This design was run with modified .lib files in place of the original ASAP7 PDK's. Gate delays, capacitances and power were changed (see the excerpt below), so these are not the results of the original ASAP7. The PDK's .lef, .gds and wire RC files are unchanged.

==> src/rtl/alu_sched_pkg.sv <==
// Shared opcodes, FSM state encoding and the captured-flag layout for the ALU scheduler.
// Also holds the helper that qualifies raw ALU flags by opcode.
package alu_sched_pkg;

    localparam logic [2:0] OP_ADD = 3'b000;
    localparam logic [2:0] OP_SUB = 3'b001;
    localparam logic [2:0] OP_SL  = 3'b010;
    localparam logic [2:0] OP_SR  = 3'b011;
    localparam logic [2:0] OP_OR  = 3'b100;
    localparam logic [2:0] OP_AND = 3'b101;
    localparam logic [2:0] OP_XOR = 3'b110;
    localparam logic [2:0] OP_POW = 3'b111;

    typedef enum logic [1:0] {
        S_IDLE  = 2'd0,
        S_ISSUE = 2'd1,
        S_RESP  = 2'd2
    } state_t;

    typedef struct packed {
        logic sign;
        logic zero;
        logic parity;
        logic ovf;
    } flags_t;

    // Sign is only meaningful for arithmetic, overflow only for ADD; the ALU may
    // drive garbage on those flags otherwise, so force them to a known 0.
    function automatic flags_t mask_flags(input logic [2:0] op,
                                          input logic       sign,
                                          input logic       zero,
                                          input logic       parity,
                                          input logic       ovf);
        flags_t f;
        f.sign   = 1'b0;
        f.ovf    = 1'b0;
        if (op == OP_ADD || op == OP_SUB) begin
            f.sign = sign;
        end
        if (op == OP_ADD) begin
            f.ovf = ovf;
        end
        f.zero   = zero;
        f.parity = parity;
        return f;
    endfunction

endpackage

==> src/rtl/rr_arbiter.sv <==
// Combinational round-robin picker: searches req from ptr upwards (wrapping)
// and returns a one-hot grant plus the granted index.
module rr_arbiter #(
    parameter int NREQ = 4,
    parameter int IW   = $clog2(NREQ)
) (
    input  logic [NREQ-1:0] req_i,
    input  logic [IW-1:0]   ptr_i,
    output logic [NREQ-1:0] grant_o,
    output logic [IW-1:0]   idx_o,
    output logic            any_o
);

    logic [IW:0] cand;

    always_comb begin
        grant_o = '0;
        idx_o   = '0;
        any_o   = 1'b0;
        cand    = '0;
        for (int k = 0; k < NREQ; k++) begin
            cand = {1'b0, ptr_i} + (IW+1)'(k);
            if (cand >= (IW+1)'(NREQ)) begin
                cand = cand - (IW+1)'(NREQ);
            end
            if (!any_o && req_i[cand[IW-1:0]]) begin
                any_o                  = 1'b1;
                grant_o[cand[IW-1:0]]  = 1'b1;
                idx_o                  = cand[IW-1:0];
            end
        end
    end

endmodule

==> src/rtl/alu_scheduler.sv <==
// Time-shares one combinational flag-producing ALU between NREQ requesters:
// grant (IDLE) -> drive ALU (ISSUE) -> hold response until accepted (RESP).
module alu_scheduler
    import alu_sched_pkg::*;
#(
    parameter int NREQ = 4,
    parameter int DW   = 16
) (
    input  logic                     clk,
    input  logic                     rst_n,
    input  logic [NREQ-1:0]          req_valid_i,
    output logic [NREQ-1:0]          req_ready_o,
    input  logic [3*NREQ-1:0]        req_op_i,
    input  logic [DW*NREQ-1:0]       req_a_i,
    input  logic [DW*NREQ-1:0]       req_b_i,
    output logic [2:0]               alu_op_o,
    output logic [DW-1:0]            alu_a_o,
    output logic [DW-1:0]            alu_b_o,
    input  logic [DW-1:0]            alu_out_i,
    input  logic                     alu_sign_i,
    input  logic                     alu_zero_i,
    input  logic                     alu_parity_i,
    input  logic                     alu_ovf_i,
    output logic                     rsp_valid_o,
    input  logic                     rsp_ready_i,
    output logic [$clog2(NREQ)-1:0]  rsp_id_o,
    output logic [DW-1:0]            rsp_data_o,
    output logic [3:0]               rsp_flags_o
);

    localparam int IW = $clog2(NREQ);

    logic [2:0]    op_arr [NREQ];
    logic [DW-1:0] a_arr  [NREQ];
    logic [DW-1:0] b_arr  [NREQ];

    for (genvar gi = 0; gi < NREQ; gi++) begin : g_unpack
        assign op_arr[gi] = req_op_i[3*gi +: 3];
        assign a_arr[gi]  = req_a_i[DW*gi +: DW];
        assign b_arr[gi]  = req_b_i[DW*gi +: DW];
    end

    state_t        state_q;
    logic [IW-1:0] ptr_q;
    logic [IW-1:0] ptr_d;
    logic [IW-1:0] idx_q;
    logic [2:0]    op_q;
    logic [DW-1:0] a_q;
    logic [DW-1:0] b_q;
    logic          rsp_valid_q;
    logic [DW-1:0] rsp_data_q;
    flags_t        rsp_flags_q;

    logic [NREQ-1:0] arb_grant;
    logic [IW-1:0]   arb_idx;
    logic            arb_any;

    rr_arbiter #(
        .NREQ (NREQ),
        .IW   (IW)
    ) u_arb (
        .req_i   (req_valid_i),
        .ptr_i   (ptr_q),
        .grant_o (arb_grant),
        .idx_o   (arb_idx),
        .any_o   (arb_any)
    );

    assign ptr_d = (arb_idx == IW'(NREQ - 1)) ? '0 : arb_idx + 1'b1;

    // The grant is visible in the same cycle it is decided; reset masks it so
    // no requester sees an accept while the block is held in reset.
    assign req_ready_o = (rst_n && state_q == S_IDLE) ? arb_grant : '0;

    always_ff @(posedge clk or negedge rst_n) begin
        if (!rst_n) begin
            state_q     <= S_IDLE;
            ptr_q       <= '0;
            idx_q       <= '0;
            op_q        <= '0;
            a_q         <= '0;
            b_q         <= '0;
            rsp_valid_q <= 1'b0;
            rsp_data_q  <= '0;
            rsp_flags_q <= '0;
        end else begin
            case (state_q)
                S_IDLE: begin
                    if (arb_any) begin
                        op_q    <= op_arr[arb_idx];
                        a_q     <= a_arr[arb_idx];
                        b_q     <= b_arr[arb_idx];
                        idx_q   <= arb_idx;
                        ptr_q   <= ptr_d;
                        state_q <= S_ISSUE;
                    end
                end
                S_ISSUE: begin
                    rsp_data_q  <= alu_out_i;
                    rsp_flags_q <= mask_flags(op_q, alu_sign_i, alu_zero_i,
                                              alu_parity_i, alu_ovf_i);
                    rsp_valid_q <= 1'b1;
                    state_q     <= S_RESP;
                end
                S_RESP: begin
                    if (rsp_ready_i) begin
                        rsp_valid_q <= 1'b0;
                        state_q     <= S_IDLE;
                    end
                end
                default: begin
                    state_q     <= S_IDLE;
                    rsp_valid_q <= 1'b0;
                end
            endcase
        end
    end

    // Operand registers only load on a grant, so the ALU inputs stay quiet
    // outside the single ISSUE cycle.
    assign alu_op_o    = op_q;
    assign alu_a_o     = a_q;
    assign alu_b_o     = b_q;
    assign rsp_valid_o = rsp_valid_q;
    assign rsp_id_o    = idx_q;
    assign rsp_data_o  = rsp_data_q;
    assign rsp_flags_o = rsp_flags_q;

endmodule

==> config.mk <==
export PLATFORM = asap7
export DESIGN_NAME = alu_scheduler
export DESIGN_NICKNAME = d
export VERILOG_FILES = /design/src/rtl/alu_sched_pkg.sv /design/src/rtl/rr_arbiter.sv /design/src/rtl/alu_scheduler.sv
export SDC_FILE = /design/constraint.sdc
export NUM_CORES = 1
export LEC_CHECK = 0
export BC_NLDM_LIB_FILES = /design/modified/asap7sc7p5t_AO_RVT_FF_nldm_211120.lib /design/modified/asap7sc7p5t_INVBUF_RVT_FF_nldm_220122.lib /design/modified/asap7sc7p5t_OA_RVT_FF_nldm_211120.lib /design/modified/asap7sc7p5t_SIMPLE_RVT_FF_nldm_211120.lib /design/modified/asap7sc7p5t_SEQ_RVT_FF_nldm_220123.lib
export BUFFER_PORTS_ARGS = -buffer_cell BUFx2_ASAP7_75t_R
export CORE_UTILIZATION = 25
export CORNER = BC
export DETAILED_ROUTE_END_ITERATION = 8
export MAX_ROUTING_LAYER = M5
export SLEW_MARGIN = 10
export SYNTH_ARGS = -nofsm -noshare
export SYNTH_HDL_FRONTEND = slang
export SYNTH_SLANG_ARGS = --single-unit
==> constraint.sdc <==
# times in ps, capacitances in fF
create_clock -name clk -period 205 [get_ports clk]
set_input_delay 20.5 -clock clk [delete_from_list [all_inputs] [get_ports clk]]
set_output_delay 20.5 -clock clk [all_outputs]
set_load 2 [all_outputs]
==> asap7_excerpts/config.mk <==
# Some lines of asap7/config.mk
# A value set with ?= is a default, which the design's own settings replace.
export DONT_USE_CELLS          = *x1p*_ASAP7* *xp*_ASAP7*
export DONT_USE_CELLS          += SDF* ICG*
export MIN_ROUTING_LAYER       ?= M2
export MIN_CLK_ROUTING_LAYER   ?= M4
export MAX_ROUTING_LAYER       ?= M7
==> asap7_excerpts/tech.lef <==
# Some lines of asap7/lef/asap7_tech_1x_201209.lef
LAYER M1
  TYPE ROUTING ;
  DIRECTION VERTICAL ;
  PITCH 0.036 ;
  WIDTH 0.018 ;
END M1
LAYER M2
  TYPE ROUTING ;
  DIRECTION HORIZONTAL ;
  WIDTH 0.018 ;
  PITCH 0.045 0.036 ;
END M2
LAYER M3
  TYPE ROUTING ;
  DIRECTION VERTICAL ;
  PITCH 0.036 ;
  WIDTH 0.018 ;
END M3
LAYER M4
  TYPE ROUTING ;
  DIRECTION HORIZONTAL ;
  PITCH 0.048 ;
  WIDTH 0.024 ;
END M4
LAYER M5
  TYPE ROUTING ;
  DIRECTION VERTICAL ;
  PITCH 0.048 ;
  WIDTH 0.024 ;
END M5
LAYER M6
  TYPE ROUTING ;
  DIRECTION HORIZONTAL ;
  PITCH 0.064 ;
  WIDTH 0.032 ;
END M6
LAYER M7
  TYPE ROUTING ;
  DIRECTION VERTICAL ;
  PITCH 0.064 ;
  WIDTH 0.032 ;
  TYPE ROUTING ;
  DIRECTION VERTICAL ;
END M7
# Some lines of asap7/lef/asap7sc7p5t_28_R_1x_220121a.lef
SITE asap7sc7p5t
  CLASS CORE ;
  SIZE 0.054 BY 0.270 ;
END asap7sc7p5t
==> asap7_excerpts/setRC.tcl <==
# Some lines of asap7/setRC.tcl
# Resistance in kohm and capacitance in fF, per um of wire. Final timing uses extracted values instead.
set_layer_rc -layer M2 -resistance 4.62311E-02 -capacitance 1.84542E-01
set_layer_rc -layer M3 -resistance 3.63251E-02 -capacitance 1.53955E-01
set_layer_rc -layer M4 -resistance 2.03083E-02 -capacitance 1.89434E-01
set_layer_rc -layer M5 -resistance 1.93005E-02 -capacitance 1.71593E-01
set_layer_rc -layer M6 -resistance 1.18619E-02 -capacitance 1.76146E-01
set_layer_rc -layer M7 -resistance 1.25311E-02 -capacitance 1.47030E-01
set_wire_rc -signal -resistance 3.23151E-02 -capacitance 1.73323E-01
set_wire_rc -clock -resistance 5.13971E-02 -capacitance 1.44549E-01
==> asap7_excerpts/modified/cells.lib <==
/* modified .lib (not the original values) */
/* Excerpt of the modified library that the flow read. Cells: for some kinds of gate, the type with
   the most total area after synthesis of the first run. Some cells of the worst setup path after
   layout of the first run are included. Delay tables are given for some arcs of that path, cut to
   the rows and columns near its slews and loads. Where several tables fit an arc's edges, the
   slowest sets its delay; tables that set no delay on this path are left out. Further tables are
   examples, with their first few index points only. Units and nominal conditions, the same in each
   file, are given once. Everything else is left out. */
/* /design/modified/asap7sc7p5t_AO_RVT_FF_nldm_211120.lib (modified) */
library (asap7sc7p5t_AO_RVT_FF_nldm_211120) {
  delay_model : table_lookup;
  capacitive_load_unit (1,ff);
  leakage_power_unit : "1pW";
  time_unit : "1ps";
  voltage_unit : "1V";
  input_threshold_pct_fall : 50;
  input_threshold_pct_rise : 50;
  nom_voltage : 0.77;
  output_threshold_pct_fall : 50;
  output_threshold_pct_rise : 50;
  slew_lower_threshold_pct_fall : 10;
  slew_lower_threshold_pct_rise : 10;
  slew_upper_threshold_pct_fall : 90;
  slew_upper_threshold_pct_rise : 90;
  lu_table_template (delay_template_7x7_x1) {
    variable_1 : input_net_transition;
    variable_2 : total_output_net_capacitance;
  }
  power_lut_template (power_template_7x7_x1) {
    variable_1 : input_transition_time;
    variable_2 : total_output_net_capacitance;
  }
  cell (AO21x1_ASAP7_75t_R) {
    area : 0.08748;
    leakage_power () {
      value : 72.1733;
    }
    pin (Y) {
      direction : output;
      function : "(A1 * A2) + (B)";
      internal_power () {
        related_pin : "B";
        when : "(!A1 * !A2)";
        rise_power (power_template_7x7_x1) {
          index_1 ("5, 10, 20");
          index_2 ("0.72, 1.44, 2.88");
          values ( \
            "0.114598, 0.119989, 0.124665", \
            "0.109095, 0.113532, 0.118371", \
            "0.105874, 0.109895, 0.115006" \
          );
        }
      }
    }
    pin (A1) {
      direction : input;
      capacitance : 0.76881;
      rise_capacitance : 0.76881;
      fall_capacitance : 0.75838;
    }
    pin (A2) {
      direction : input;
      capacitance : 0.786375;
      rise_capacitance : 0.786375;
      fall_capacitance : 0.786161;
    }
    pin (B) {
      direction : input;
      capacitance : 0.786734;
      rise_capacitance : 0.777254;
      fall_capacitance : 0.786734;
    }
  }
  cell (AO221x2_ASAP7_75t_R) {
    area : 0.16038;
    pin (Y) {
      direction : output;
      function : "(A1 * A2) + (B1 * B2) + (C)";
      timing () {
        related_pin : "A1";
        timing_sense : positive_unate;
        timing_type : combinational;
        when : "(A2 * !B1 * !B2 * !C)";
        cell_rise (delay_template_7x7_x1) {
          index_1 ("20, 40");
          index_2 ("1.44, 2.88");
          values ( \
            "29.2483, 32.2839", \
            "35.2812, 38.2898" \
          );
        }
      }
    }
    pin (A1) {
      direction : input;
      capacitance : 0.649691;
      rise_capacitance : 0.640702;
      fall_capacitance : 0.649691;
    }
    pin (A2) {
      direction : input;
      capacitance : 0.606892;
      rise_capacitance : 0.604293;
      fall_capacitance : 0.606892;
    }
    pin (B1) {
      direction : input;
      capacitance : 0.70758;
      rise_capacitance : 0.707471;
      fall_capacitance : 0.70758;
    }
    pin (B2) {
      direction : input;
      capacitance : 0.666042;
      rise_capacitance : 0.666042;
      fall_capacitance : 0.660227;
    }
    pin (C) {
      direction : input;
      capacitance : 0.662158;
      rise_capacitance : 0.65311;
      fall_capacitance : 0.662158;
    }
  }
}
/* /design/modified/asap7sc7p5t_INVBUF_RVT_FF_nldm_220122.lib (modified) */
library (asap7sc7p5t_INVBUF_RVT_FF_nldm_211120) {
  lu_table_template (delay_template_7x7_x1) {
    variable_1 : input_net_transition;
    variable_2 : total_output_net_capacitance;
  }
  cell (BUFx2_ASAP7_75t_R) {
    area : 0.0729;
    leakage_power () {
      value : 107.853;
    }
    pin (Y) {
      direction : output;
      function : "A";
    }
    pin (A) {
      direction : input;
      capacitance : 0.652057;
      rise_capacitance : 0.652057;
      fall_capacitance : 0.651678;
    }
  }
  cell (BUFx3_ASAP7_75t_R) {
    area : 0.08748;
    pin (Y) {
      direction : output;
      function : "A";
      timing () {
        related_pin : "A";
        timing_sense : positive_unate;
        timing_type : combinational;
        cell_rise (delay_template_7x7_x1) {
          index_1 ("10, 20, 40");
          index_2 ("1.44, 2.88, 5.76");
          values ( \
            "9.84585, 11.0832, 13.2483", \
            "11.8691, 13.1212, 15.2958", \
            "14.5477, 15.8464, 18.0454" \
          );
        }
      }
    }
    pin (A) {
      direction : input;
      capacitance : 0.78367;
      rise_capacitance : 0.783504;
      fall_capacitance : 0.78367;
    }
  }
  cell (INVx1_ASAP7_75t_R) {
    area : 0.04374;
    leakage_power () {
      value : 22.179;
    }
    pin (Y) {
      direction : output;
      function : "!A";
      timing () {
        related_pin : "A";
        timing_sense : negative_unate;
        timing_type : combinational;
        cell_rise (delay_template_7x7_x1) {
          index_1 ("5, 10, 20");
          index_2 ("0.72, 1.44");
          values ( \
            "6.79544, 9.37931", \
            "8.72925, 11.5796", \
            "11.466, 15.2521" \
          );
        }
      }
    }
    pin (A) {
      direction : input;
      capacitance : 0.670042;
      rise_capacitance : 0.670004;
      fall_capacitance : 0.670042;
    }
  }
}
/* /design/modified/asap7sc7p5t_OA_RVT_FF_nldm_211120.lib (modified) */
library (asap7sc7p5t_OA_RVT_FF_nldm_211120) {
  lu_table_template (delay_template_7x7_x1) {
    variable_1 : input_net_transition;
    variable_2 : total_output_net_capacitance;
  }
  cell (OA211x2_ASAP7_75t_R) {
    area : 0.11664;
    leakage_power () {
      value : 128.548;
    }
    pin (Y) {
      direction : output;
      function : "(A1 * B * C) + (A2 * B * C)";
    }
    pin (A1) {
      direction : input;
      capacitance : 0.497873;
      rise_capacitance : 0.493708;
      fall_capacitance : 0.497873;
    }
    pin (A2) {
      direction : input;
      capacitance : 0.524785;
      rise_capacitance : 0.524462;
      fall_capacitance : 0.524785;
    }
    pin (B) {
      direction : input;
      capacitance : 0.402056;
      rise_capacitance : 0.402056;
      fall_capacitance : 0.395868;
    }
    pin (C) {
      direction : input;
      capacitance : 0.41148;
      rise_capacitance : 0.41148;
      fall_capacitance : 0.404011;
    }
  }
  cell (OA21x2_ASAP7_75t_R) {
    area : 0.10206;
    pin (Y) {
      direction : output;
      function : "(A1 * B) + (A2 * B)";
      timing () {
        related_pin : "B";
        timing_sense : positive_unate;
        timing_type : combinational;
        when : "(A1 * !A2)";
        cell_rise (delay_template_7x7_x1) {
          index_1 ("5, 10");
          index_2 ("1.44, 2.88");
          values ( \
            "15.8962, 18.3961", \
            "16.7959, 19.2942" \
          );
        }
      }
    }
    pin (A1) {
      direction : input;
      capacitance : 0.568888;
      rise_capacitance : 0.56131;
      fall_capacitance : 0.568888;
    }
    pin (A2) {
      direction : input;
      capacitance : 0.596611;
      rise_capacitance : 0.596611;
      fall_capacitance : 0.596547;
    }
    pin (B) {
      direction : input;
      capacitance : 0.585415;
      rise_capacitance : 0.585415;
      fall_capacitance : 0.578912;
    }
  }
}
/* /design/modified/asap7sc7p5t_SIMPLE_RVT_FF_nldm_211120.lib (modified) */
library (asap7sc7p5t_SIMPLE_RVT_FF_nldm_250407) {
  lu_table_template (delay_template_7x7) {
    variable_1 : input_net_transition;
    variable_2 : total_output_net_capacitance;
  }
  power_lut_template (power_template_7x7) {
    variable_1 : input_transition_time;
    variable_2 : total_output_net_capacitance;
  }
  cell (AND2x2_ASAP7_75t_R) {
    area : 0.08748;
    cell_leakage_power : 60.3171;
    leakage_power () {
      value : 60.3171;
    }
    pin (Y) {
      direction : output;
      function : "(A * B)";
      timing () {
        related_pin : "B";
        timing_sense : positive_unate;
        timing_type : combinational;
        cell_rise (delay_template_7x7) {
          index_1 ("10, 20, 40");
          index_2 ("1.44, 2.88, 5.76");
          values ( \
            "17.6081, 20.3587, 25.1233", \
            "20.5414, 23.2905, 28.0777", \
            "24.42, 27.2247, 32.0675" \
          );
        }
      }
    }
    pin (A) {
      direction : input;
      capacitance : 0.531595;
      rise_capacitance : 0.531595;
      fall_capacitance : 0.520982;
    }
    pin (B) {
      direction : input;
      capacitance : 0.54239;
      rise_capacitance : 0.541571;
      fall_capacitance : 0.54239;
    }
  }
  cell (NAND2x1_ASAP7_75t_R) {
    area : 0.08748;
    cell_leakage_power : 46.7346;
    leakage_power () {
      value : 46.7346;
    }
    pin (Y) {
      direction : output;
      function : "(!A) + (!B)";
    }
    pin (A) {
      direction : input;
      capacitance : 1.23004;
      rise_capacitance : 1.23004;
      fall_capacitance : 1.19165;
    }
    pin (B) {
      direction : input;
      capacitance : 1.23183;
      rise_capacitance : 1.22999;
      fall_capacitance : 1.23183;
    }
  }
  cell (NAND2x2_ASAP7_75t_R) {
    area : 0.1458;
    pin (Y) {
      direction : output;
      function : "(!A) + (!B)";
      timing () {
        related_pin : "A";
        timing_sense : negative_unate;
        timing_type : combinational;
        cell_rise (delay_template_7x7) {
          index_1 ("5, 10");
          index_2 ("1.44, 2.88, 5.76");
          values ( \
            "9.62779, 12.1498, 17.0454", \
            "11.6858, 14.2231, 19.1499" \
          );
        }
      }
    }
    pin (A) {
      direction : input;
      capacitance : 2.39296;
      rise_capacitance : 2.39296;
      fall_capacitance : 2.32126;
    }
    pin (B) {
      direction : input;
      capacitance : 2.53281;
      rise_capacitance : 2.52846;
      fall_capacitance : 2.53281;
    }
  }
  cell (NOR2x1_ASAP7_75t_R) {
    area : 0.08748;
    cell_leakage_power : 45.4142;
    leakage_power () {
      value : 45.4142;
    }
    pin (Y) {
      direction : output;
      function : "(!A * !B)";
      timing () {
        related_pin : "A";
        timing_sense : negative_unate;
        timing_type : combinational;
        cell_rise (delay_template_7x7) {
          index_1 ("5, 10, 20");
          index_2 ("0.72, 1.44");
          values ( \
            "8.71783, 11.145", \
            "10.2837, 12.7884", \
            "12.3011, 15.2874" \
          );
        }
      }
      internal_power () {
        related_pin : "B";
        rise_power (power_template_7x7) {
          index_1 ("5, 10, 20");
          index_2 ("0.72, 1.44, 2.88");
          values ( \
            "0.594433, 0.60817, 0.619219", \
            "0.579159, 0.590551, 0.605565", \
            "0.57646, 0.58224, 0.591815" \
          );
        }
      }
    }
    pin (A) {
      direction : input;
      capacitance : 1.19838;
      rise_capacitance : 1.15803;
      fall_capacitance : 1.19838;
    }
    pin (B) {
      direction : input;
      capacitance : 1.21461;
      rise_capacitance : 1.21461;
      fall_capacitance : 1.21245;
    }
  }
  cell (OR2x2_ASAP7_75t_R) {
    area : 0.08748;
    cell_leakage_power : 74.7593;
    leakage_power () {
      value : 74.7593;
    }
    pin (Y) {
      direction : output;
      function : "(A) + (B)";
      timing () {
        related_pin : "A";
        timing_sense : positive_unate;
        timing_type : combinational;
        cell_rise (delay_template_7x7) {
          index_1 ("5, 10, 20");
          index_2 ("1.44, 2.88, 5.76");
          values ( \
            "11.2841, 13.1448, 16.425", \
            "12.5171, 14.3729, 17.6592", \
            "14.8409, 16.6967, 19.9742" \
          );
        }
      }
    }
    pin (A) {
      direction : input;
      capacitance : 0.608566;
      rise_capacitance : 0.595202;
      fall_capacitance : 0.608566;
    }
    pin (B) {
      direction : input;
      capacitance : 0.606365;
      rise_capacitance : 0.606365;
      fall_capacitance : 0.605759;
    }
  }
  cell (TIEHIx1_ASAP7_75t_R) {
    area : 0.04374;
    cell_leakage_power : 0.518908;
    leakage_power () {
      value : 0.518908;
    }
    pin (H) {
      direction : output;
      function : "1";
    }
  }
}
/* /design/modified/asap7sc7p5t_SEQ_RVT_FF_nldm_220123.lib (modified) */
library (asap7sc7p5t_SEQ_RVT_FF_nldm_220123) {
  lu_table_template (delay_template_7x7) {
    variable_1 : input_net_transition;
    variable_2 : total_output_net_capacitance;
  }
  power_lut_template (passive_power_template_7x1) {
    variable_1 : input_transition_time;
  }
  cell (DFFASRHQNx1_ASAP7_75t_R) {
    area : 0.37908;
    leakage_power () {
      value : 232.619;
    }
    pin (QN) {
      direction : output;
      function : "IQN";
      timing () {
        related_pin : "CLK";
        timing_sense : non_unate;
        timing_type : rising_edge;
        cell_fall (delay_template_7x7) {
          index_1 ("10, 20");
          index_2 ("0.72, 1.44, 2.88");
          values ( \
            "45.6655, 50.3735, 57.9534", \
            "49.0282, 53.7287, 61.3189" \
          );
        }
      }
    }
    pin (CLK) {
      direction : input;
      capacitance : 0.483026;
      rise_capacitance : 0.483026;
      fall_capacitance : 0.48284;
      internal_power () {
        when : "(!D * !RESETN * !SETN * !QN)";
        rise_power (passive_power_template_7x1) {
          index_1 ("5, 10, 20");
          values ( \
            "0.24084, 0.237355, 0.23398" \
          );
        }
      }
    }
    pin (D) {
      direction : input;
      capacitance : 0.598492;
      rise_capacitance : 0.598492;
      fall_capacitance : 0.595691;
    }
    pin (RESETN) {
      direction : input;
      capacitance : 0.770793;
      rise_capacitance : 0.770793;
      fall_capacitance : 0.768291;
    }
    pin (SETN) {
      direction : input;
      capacitance : 1.11788;
      rise_capacitance : 1.11563;
      fall_capacitance : 1.11788;
    }
    ff (IQN,IQNN) {
      clear : "!SETN";
      clocked_on : "CLK";
      next_state : "!D";
      preset : "!RESETN";
    }
  }
}
(results with the modified .lib)
### The excerpt's cells in the synthesized netlist of the first run

Cells by type
* DFFASRHQNx1: count 62, area of all instances 23.503 µm²
* AO21x1: count 64, area of all instances 5.599 µm²
* AO221x2: count 33, area of all instances 5.293 µm²
* NOR2x1: count 56, area of all instances 4.899 µm²
* OA211x2: count 38, area of all instances 4.432 µm²
* AND2x2: count 37, area of all instances 3.237 µm²
* INVx1: count 65, area of all instances 2.843 µm²
* BUFx2: count 31, area of all instances 2.260 µm²
* OA21x2: count 4, area of all instances 0.408 µm²
* BUFx3: count 4, area of all instances 0.350 µm²
* NAND2x1: count 4, area of all instances 0.350 µm²
* OR2x2: count 4, area of all instances 0.350 µm²
* NAND2x2: count 1, area of all instances 0.146 µm²
* TIEHIx1: count 1, area of all instances 0.044 µm²
* types not in the excerpt (13): count 65, area of all instances 8.165 µm²
* total: count 469, area of all instances 61.878 µm²

### Worst setup path after layout of the first run, arc by arc

With extracted wires. A load is pins plus wire; the timer also models wire resistance, so a delay can differ from the table's value at that load.

* path type: reg-to-reg
* clock arrival at the launching flip-flop: 36.1 ps

Arcs
* DFFASRHQNx1: pins CLK -> QN, transitions rise -> fall, input wire delay 0.0 ps, input slew 14.5 ps, output load 0.86 fF, cell delay 48.1 ps, arrival at the output 84.2 ps
* BUFx3: pins A -> Y, transitions fall -> fall, input wire delay 0.1 ps, input slew 18.0 ps, output load 5.41 fF, cell delay 15.0 ps, arrival at the output 99.3 ps
* NAND2x2: pins A -> Y, transitions fall -> rise, input wire delay 0.4 ps, input slew 9.8 ps, output load 1.44 fF, cell delay 11.6 ps, arrival at the output 111.3 ps
* BUFx3: pins A -> Y, transitions rise -> rise, input wire delay 0.1 ps, input slew 13.6 ps, output load 1.80 fF, cell delay 10.8 ps, arrival at the output 122.2 ps
* AO21x1: pins A2 -> Y, transitions rise -> rise, input wire delay 0.1 ps, input slew 5.4 ps, output load 0.65 fF, cell delay 12.7 ps, arrival at the output 135.1 ps
* OA21x2: pins B -> Y, transitions rise -> rise, input wire delay 0.0 ps, input slew 7.8 ps, output load 2.47 fF, cell delay 18.0 ps, arrival at the output 153.1 ps
* AND2x2: pins B -> Y, transitions rise -> rise, input wire delay 0.4 ps, input slew 11.8 ps, output load 2.83 fF, cell delay 20.7 ps, arrival at the output 174.3 ps
* BUFx6f: pins A -> Y, transitions rise -> rise, input wire delay 0.2 ps, input slew 14.2 ps, output load 17.81 fF, cell delay 12.2 ps, arrival at the output 186.7 ps
* AO221x2: pins A1 -> Y, transitions rise -> rise, input wire delay 9.7 ps, input slew 33.7 ps, output load 0.79 fF, cell delay 32.0 ps, arrival at the output 228.4 ps

* arrival time: 228.4 ps
* data required time: 224.8 ps
* slack: -3.7 ps

(results with the modified .lib)
==> results.ini, run 1 <==
[status]
outcome = finished, violations left
violations = hold timing, setup timing

[synthesis]
netlist_instances = 469
yosysSeqAreaShare = 0.3798
synth_area_um2 = 61.88
yosysWarnings = 1
yosys-top-cells-area = DFFASRHQNx1 38%, AO21x1 9.0%, AO221x2 8.6%
yosysTopAreaCellShare = 0.3798
ys_seq_elements = 62
syn_area_per_cell_um2 = 0.1319
synth.distinct_cells = 27
yosys.area.top_type = DFFASRHQNx1

[clock_tree]
cts_made_buffers = 9
cts_num_sinks = 62
path_clk_slew_ps = 15
clk_path_buf_depth = 2
cts-root-buf = BUFx4
cts_tree = done
htree_levels = 3
clk_latency_ps = 36

[placed_design]
io_buffers = 228
gp_congestion = 0.5913
placed_area_um2 = 84.01
dp_slack_ps = 3.826
hpwl_um = 1521

[setup_path]
cp_num_buf_inv = 3
end_kind = flip-flop
worstSetupPathType = reg -> reg
crit_slowest_cell = DFFASRHQNx1
cp_common_cell = BUFx3
crit_required_ps = 225
timing.rr.end = alu_a_o[0]
crit_path_max_incr_delay_ps = 48
worstSetupStartpointType = flip-flop
rrSetupSlack_ps = -4
cp_max_fo = 20
crit_path_cell_trace = BUFx3 > NAND2x2 > BUFx3 > AO21x1 > OA21x2 > AND2x2 > BUFx6f > AO221x2
worst-r2r-cell-count = 8
critPathTopFamily = compound AO/OA/AOI/OAI gates
crit-reg2reg-launch = ptr_q[0]
critPathArrivalTime_ps = 228

[sta]
drv_slew = 0
layout_min_cycle_time_ps = 208.7
tightest_slew_ps = 130.6
fin_ws_ps = -3.658
hold_slack_ps = -4.551
skew_ps = 3.224
setup_tns_ps = -11.76
finalHoldViolCount = 7
finalCritPeriodShare = 1.018
setup_viol = 15
slew-limit-headroom = 0.5918
fmax_mhz = 4793
rsz0062_at_grt = true

[pwr]
switching_share = 0.4403
ir_drop_v = 0.01107
intPower_uw = 1895
p_seq_frac = 0.215
comb_power_share = 0.670
power.density_nw_per_um2 = 37700
p_clk_frac = 0.115
p_switching_uw = 1491
leakage_uw = 0.04751

[final_layout]
area_delta_synth_final_pct = 45.12
nets = 955
fin_area_um2 = 89.80
drive_above_1_share = 0.5644
n_antenna_cell = 0
fill_cells = 1167
final_core_util = 0.3726

[min_path]
min_path_type = in -> async

[global_routing]
grt_usage = 0.09806
grt_pass1_wl_um = 2979
grt_max_degree = 63
overflow = 0
grt_pass1_vias = 5354

[floorplanning]
die_area_um2 = 314.4
rows = 57
die_h_um = 17.73
ios = 229
initial_core_util = 0.2567
coreArea_um2 = 241.0
die_width_um = 17.73

[route]
first_pass_iters = 4
vias = 5918
routed_wl_um = 2037
wl_per_cell_um = 2.248
routed-wl-m3_um = 853
drt-vias-per-instance = 6.532
wl_m2_um = 780
m4WireLength_um = 244
dr.first_iter.drc_count = 165
drc_errors = 0
postRouteAntennaNets = 0

[run]
cap_violations = 0

-- state kept, by name, indices dropped and copies added, names as in the netlist --
| signal | count |
|---|---|
| alu_a_o | 16 |
| rsp_id_o | 2 |
| ptr_q | 2 |
| rsp_valid_o | 1 |
| state_q | 2 |
| rsp_data_o | 16 |
| alu_op_o | 3 |
| rsp_flags_o | 4 |
| alu_b_o | 16 |
-- layer usage --
metal | track usage | share of wire
M6 | - | 0
M3 | 0.1274 | 0.42
M7 | - | 0
M2 | 0.1755 | 0.38
M5 | 0.04082 | 0.078
M4 | 0.03076 | 0.12
-- timing repair --
action                                  in CTS  in global routing
cloned                                       2                  2
hold buffers                                19                  6
resized for setup                           23                 22
endpoints found under the setup margin       9                 35
hold endpoints to repair                    18                  6
setup buffers                                1                  4
pin swaps                                    5                 17
-- power by group through the flow --
stage | registers [uW] | logic, uW | clock network [uW]
after floorplan | 721 | 1570 | 0
after global placement | 729 | 2090 | 0
after detailed placement | 732 | 2090 | 0
after CTS | 728 | 2190 | 397
after global routing | 740 | 2370 | 410
final | 726 | 2270 | 389
-- cell usage after synthesis --
cell type / n
AND2x2: 37
BUFx4f: 1
OR2x2: 4
AND3x2: 1
OR4x1: 1
OA211x2: 38
AND4x1: 3
AO22x1: 36
OAI21x1: 2
BUFx2: 31
INVx3: 1
AO221x1: 3
NAND2x1: 4
NOR2x1: 56
NAND2x2: 1
BUFx3: 4
AO221x2: 33
TIEHIx1: 1
OA21x2: 4
BUFx6f: 8
NOR2x2: 1
AO21x1: 64
AND3x1: 5
DFFASRHQNx1: 62
AOI21x1: 2
INVx4: 1
INVx1: 65
-- stage by stage --
step	hold WS, ps	cells	total power [uW]
after floorplan	0.2159	530	2286
after global placement	31.38	857	2819
after detailed placement	31.72	857	2824
after CTS	0.07938	894	3313
after global routing	0.4280	906	3520
final	-4.551	906	3386
-- how the worst max path moves through the flow --
stage / start / end / slack [ps] / depth (start not counted)
finish: ptr_q[0] / alu_a_o[0] / -4 / 8
global route: ptr_q[0] / alu_a_o[0] / -7 / 9
CTS: ptr_q[0] / req_ready_o[0] / -2 / 7
detailed placement: ptr_q[0] / alu_b_o[11] / 4 / 7
global placement: ptr_q[0] / alu_a_o[0] / 2 / 8
floorplan: ptr_q[0] / alu_b_o[15] / -9 / 8
-- kinds of logic after synthesis --
kind of cell    Yosys count  share of synthesized area
buf+inv                 111                     0.1115
flops                    62                     0.3798
simple gates            113                     0.1628
compound gates          182                     0.3452
other cells               1                  0.0007069
-- layout make-up --
type                    count  area (um^2)  share of cell area
multi-input cells         295        31.73              0.3533
clock buffers              12        1.633             0.01818
well taps                 114        3.324             0.03702
tie cells                  62        2.712             0.03020
inverters                  67        3.003             0.03345
repair buffers            291        23.66              0.2635
flip-flops and latches     62        23.50              0.2617
clock inverters             3       0.2333            0.002598
-- cells in the final DEF, fill, tap and decap left out, types with 5 or more instances in the layout --
cell type | netlist | final
AND2x2 | 37 | 37
AND3x1 | 5 | 5
AO21x1 | 64 | 64
AO221x2 | 33 | 33
AO22x1 | 36 | 16
AO22x2 | 0 | 20
BUFx2 | 31 | 252
BUFx3 | 4 | 20
BUFx4 | 0 | 9
BUFx6f | 8 | 13
DFFASRHQNx1 | 62 | 62
INVx1 | 65 | 65
NOR2x1 | 56 | 56
OA211x2 | 38 | 38
TIEHIx1 | 1 | 62
Note: power is estimated with default switching activity, not from simulation.
==> run 2: changes to the inputs <==
--- a/config.mk
+++ b/config.mk
@@ -6,11 +6,12 @@
 export NUM_CORES = 1
 export LEC_CHECK = 0
 export BC_NLDM_LIB_FILES = /design/modified/asap7sc7p5t_AO_RVT_FF_nldm_211120.lib /design/modified/asap7sc7p5t_INVBUF_RVT_FF_nldm_220122.lib /design/modified/asap7sc7p5t_OA_RVT_FF_nldm_211120.lib /design/modified/asap7sc7p5t_SIMPLE_RVT_FF_nldm_211120.lib /design/modified/asap7sc7p5t_SEQ_RVT_FF_nldm_220123.lib
-export BUFFER_PORTS_ARGS = -buffer_cell BUFx2_ASAP7_75t_R
-export CORE_UTILIZATION = 25
+export CORE_UTILIZATION = 58
 export CORNER = BC
 export DETAILED_ROUTE_END_ITERATION = 8
+export DONT_BUFFER_PORTS = 1
 export MAX_ROUTING_LAYER = M5
+export PLACE_DENSITY = 0.79
 export SLEW_MARGIN = 10
 export SYNTH_ARGS = -nofsm -noshare
 export SYNTH_HDL_FRONTEND = slang
(results with the modified .lib)
==> results.ini, run 2 (synthesis gave the netlist of run 1 again) <==
[pwr]
ir_drop_v = 0.01776
comb_power_share = 0.661
intPower_uw = 1672
p_switching_uw = 1419
p_clk_frac = 0.102
switching_share = 0.4590
power.density_nw_per_um2 = 41930
leakage_uw = 0.03581
p_seq_frac = 0.237

[setup_path]
cp_common_cell = BUFx3
crit_required_ps = 234
cp_max_fo = 18
worstSetupPathType = reg -> reg
critPathTopFamily = compound AO/OA/AOI/OAI gates
crit-reg2reg-launch = ptr_q[0]
cp_num_buf_inv = 3
crit_slowest_cell = DFFASRHQNx1
cp-startpoint = ptr_q[0]
worstSetupStartpointType = flip-flop
crit_path_cell_trace = BUFx3 > NAND2x1 > OA211x2 > BUFx3 > OR2x6 > BUFx12f > AO22x2 > AO221x2
end_kind = flip-flop
crit_path_max_incr_delay_ps = 53
critPathArrivalTime_ps = 236

[clock_tree]
cts_tree = done
htree_levels = 3
path_clk_slew_ps = 17
clk_latency_ps = 33
cts_made_buffers = 9
clk_path_buf_depth = 2
cts-root-buf = BUFx2
cts_num_sinks = 62

[min_path]
min_path_type = in -> async

[placed_design]
gp_congestion = 0.6529
hpwl_um = 1141
placed_area_um2 = 65.58
io_buffers = 0

[sta]
layout_min_cycle_time_ps = 207.2
skew_ps = 2.769
fmax_mhz = 4827
setup_tns_ps = -12.19
tightest_slew_ps = 168.9
rsz0062_at_grt = true
fin_ws_ps = -2.182
finalCritPeriodShare = 1.011
finalHoldViolCount = 1
setup_viol = 15
slew-limit-headroom = 0.4723
hold_slack_ps = -0.3784
drv_slew = 0

[final_layout]
drive_above_1_share = 0.4372
final_core_util = 0.7193
area_delta_synth_final_pct = 19.16
n_antenna_cell = 0
fin_area_um2 = 73.73
final_cell_mix = 69 x BUFx2, 65 x INVx1, 64 x AO21x1
layout_commonest_cell = BUFx2
fill_cells = 488
nets = 759

[global_routing]
overflow = 0
grt_max_degree = 63
grt_pass1_wl_um = 2351
grt_pass1_vias = 4708
grt_usage = 0.1601

[floorplanning]
die_area_um2 = 152.0
initial_core_util = 0.6037
rows = 37
coreArea_um2 = 102.5
die_h_um = 12.33
ios = 229
die_width_um = 12.33

[route]
wl_per_cell_um = 2.471
drc_errors = 0
routed_wl_um = 1658
first_pass_iters = 4
postRouteAntennaNets = 0
vias = 5165
drt-vias-per-instance = 7.697
dr.first_iter.drc_count = 194

[status]
outcome = finished, violations left
violations = hold timing, setup timing

[run]
cap_violations = 0

-- run 2: changes by cell type in the layout (fill, tap and decap cells not counted), sizes merged --
cell,previous run,this run
BUF,303,109
INV,70,69
-- run 2: metal layers --
layer	vias to the layer above	routed length (um)	GRT usage
M1	1824	-	-
M2	2631	503	0.2647
M3	563	708	0.2194
M4	147	278	0.04972
M5	0	168	0.07928
M6	0	0	-
M7	-	0	-
-- run 2: worst paths after layout --
check	cells after the start	slack, ps	endpoint
min	1	-0.4	rsp_data_o[2]
min reg2reg	1	46	rsp_flags_o[3]
max reg2reg	8	-2	alu_a_o[5]
max	8	-2	alu_a_o[5]
min in group clk	3	2	rsp_data_o[4]
max in group asynchronous	1	163	alu_a_o[4]
-- run 2: repair_timing --
action / in CTS / in global routing
hold buffers: 40 / 19
setup buffers: 3 / 1
setup endpoints to repair: 20 / 36
pin swaps: 2 / 22
hold endpoints to repair: 83 / 19
gates cloned: 2 / 3
resized for setup: 12 / 40
-- run 2: layout make-up --
type | count | area [um^2] | share of cell area
Multi-Input combinational cell | 295 | 32.05 | 0.4346
Sequential cell | 62 | 23.50 | 0.3188
Timing Repair Buffer | 95 | 8.763 | 0.1188
Inverter | 67 | 3.003 | 0.04074
Tie cell | 62 | 2.712 | 0.03678
Tap cell | 74 | 2.158 | 0.02927
Clock buffer | 14 | 1.400 | 0.01898
Clock inverter | 2 | 0.1458 | 0.001977
-- run 2: worst reg2reg max path: cells and delay by family (launching register included) --
kind / cells / stage delay, ps
AND/OR/NAND/NOR: 2 / 24
flip-flops: 1 / 53
buffers and inverters: 3 / 39
AO/OA/AOI/OAI: 3 / 87
-- run 2: power by group through the flow --
stage               combinational (uW)  sequential [uW]  clock [uW]
finish                            2040              734         315
global route                      2120              746         330
CTS                               1890              731         316
detailed placement                1710              735           0
global placement                  1690              733           0
floorplan                         1570              721           0
-- run 2: metrics by stage --
step	setup WS [ps]	std cells	total power [uW]
floorplan	-8.597	530	2286
global placement	-1.119	587	2424
detailed placement	-5.785	587	2447
CTS	-1.037	648	2940
global route	-4.559	671	3198
finish	-2.182	671	3091
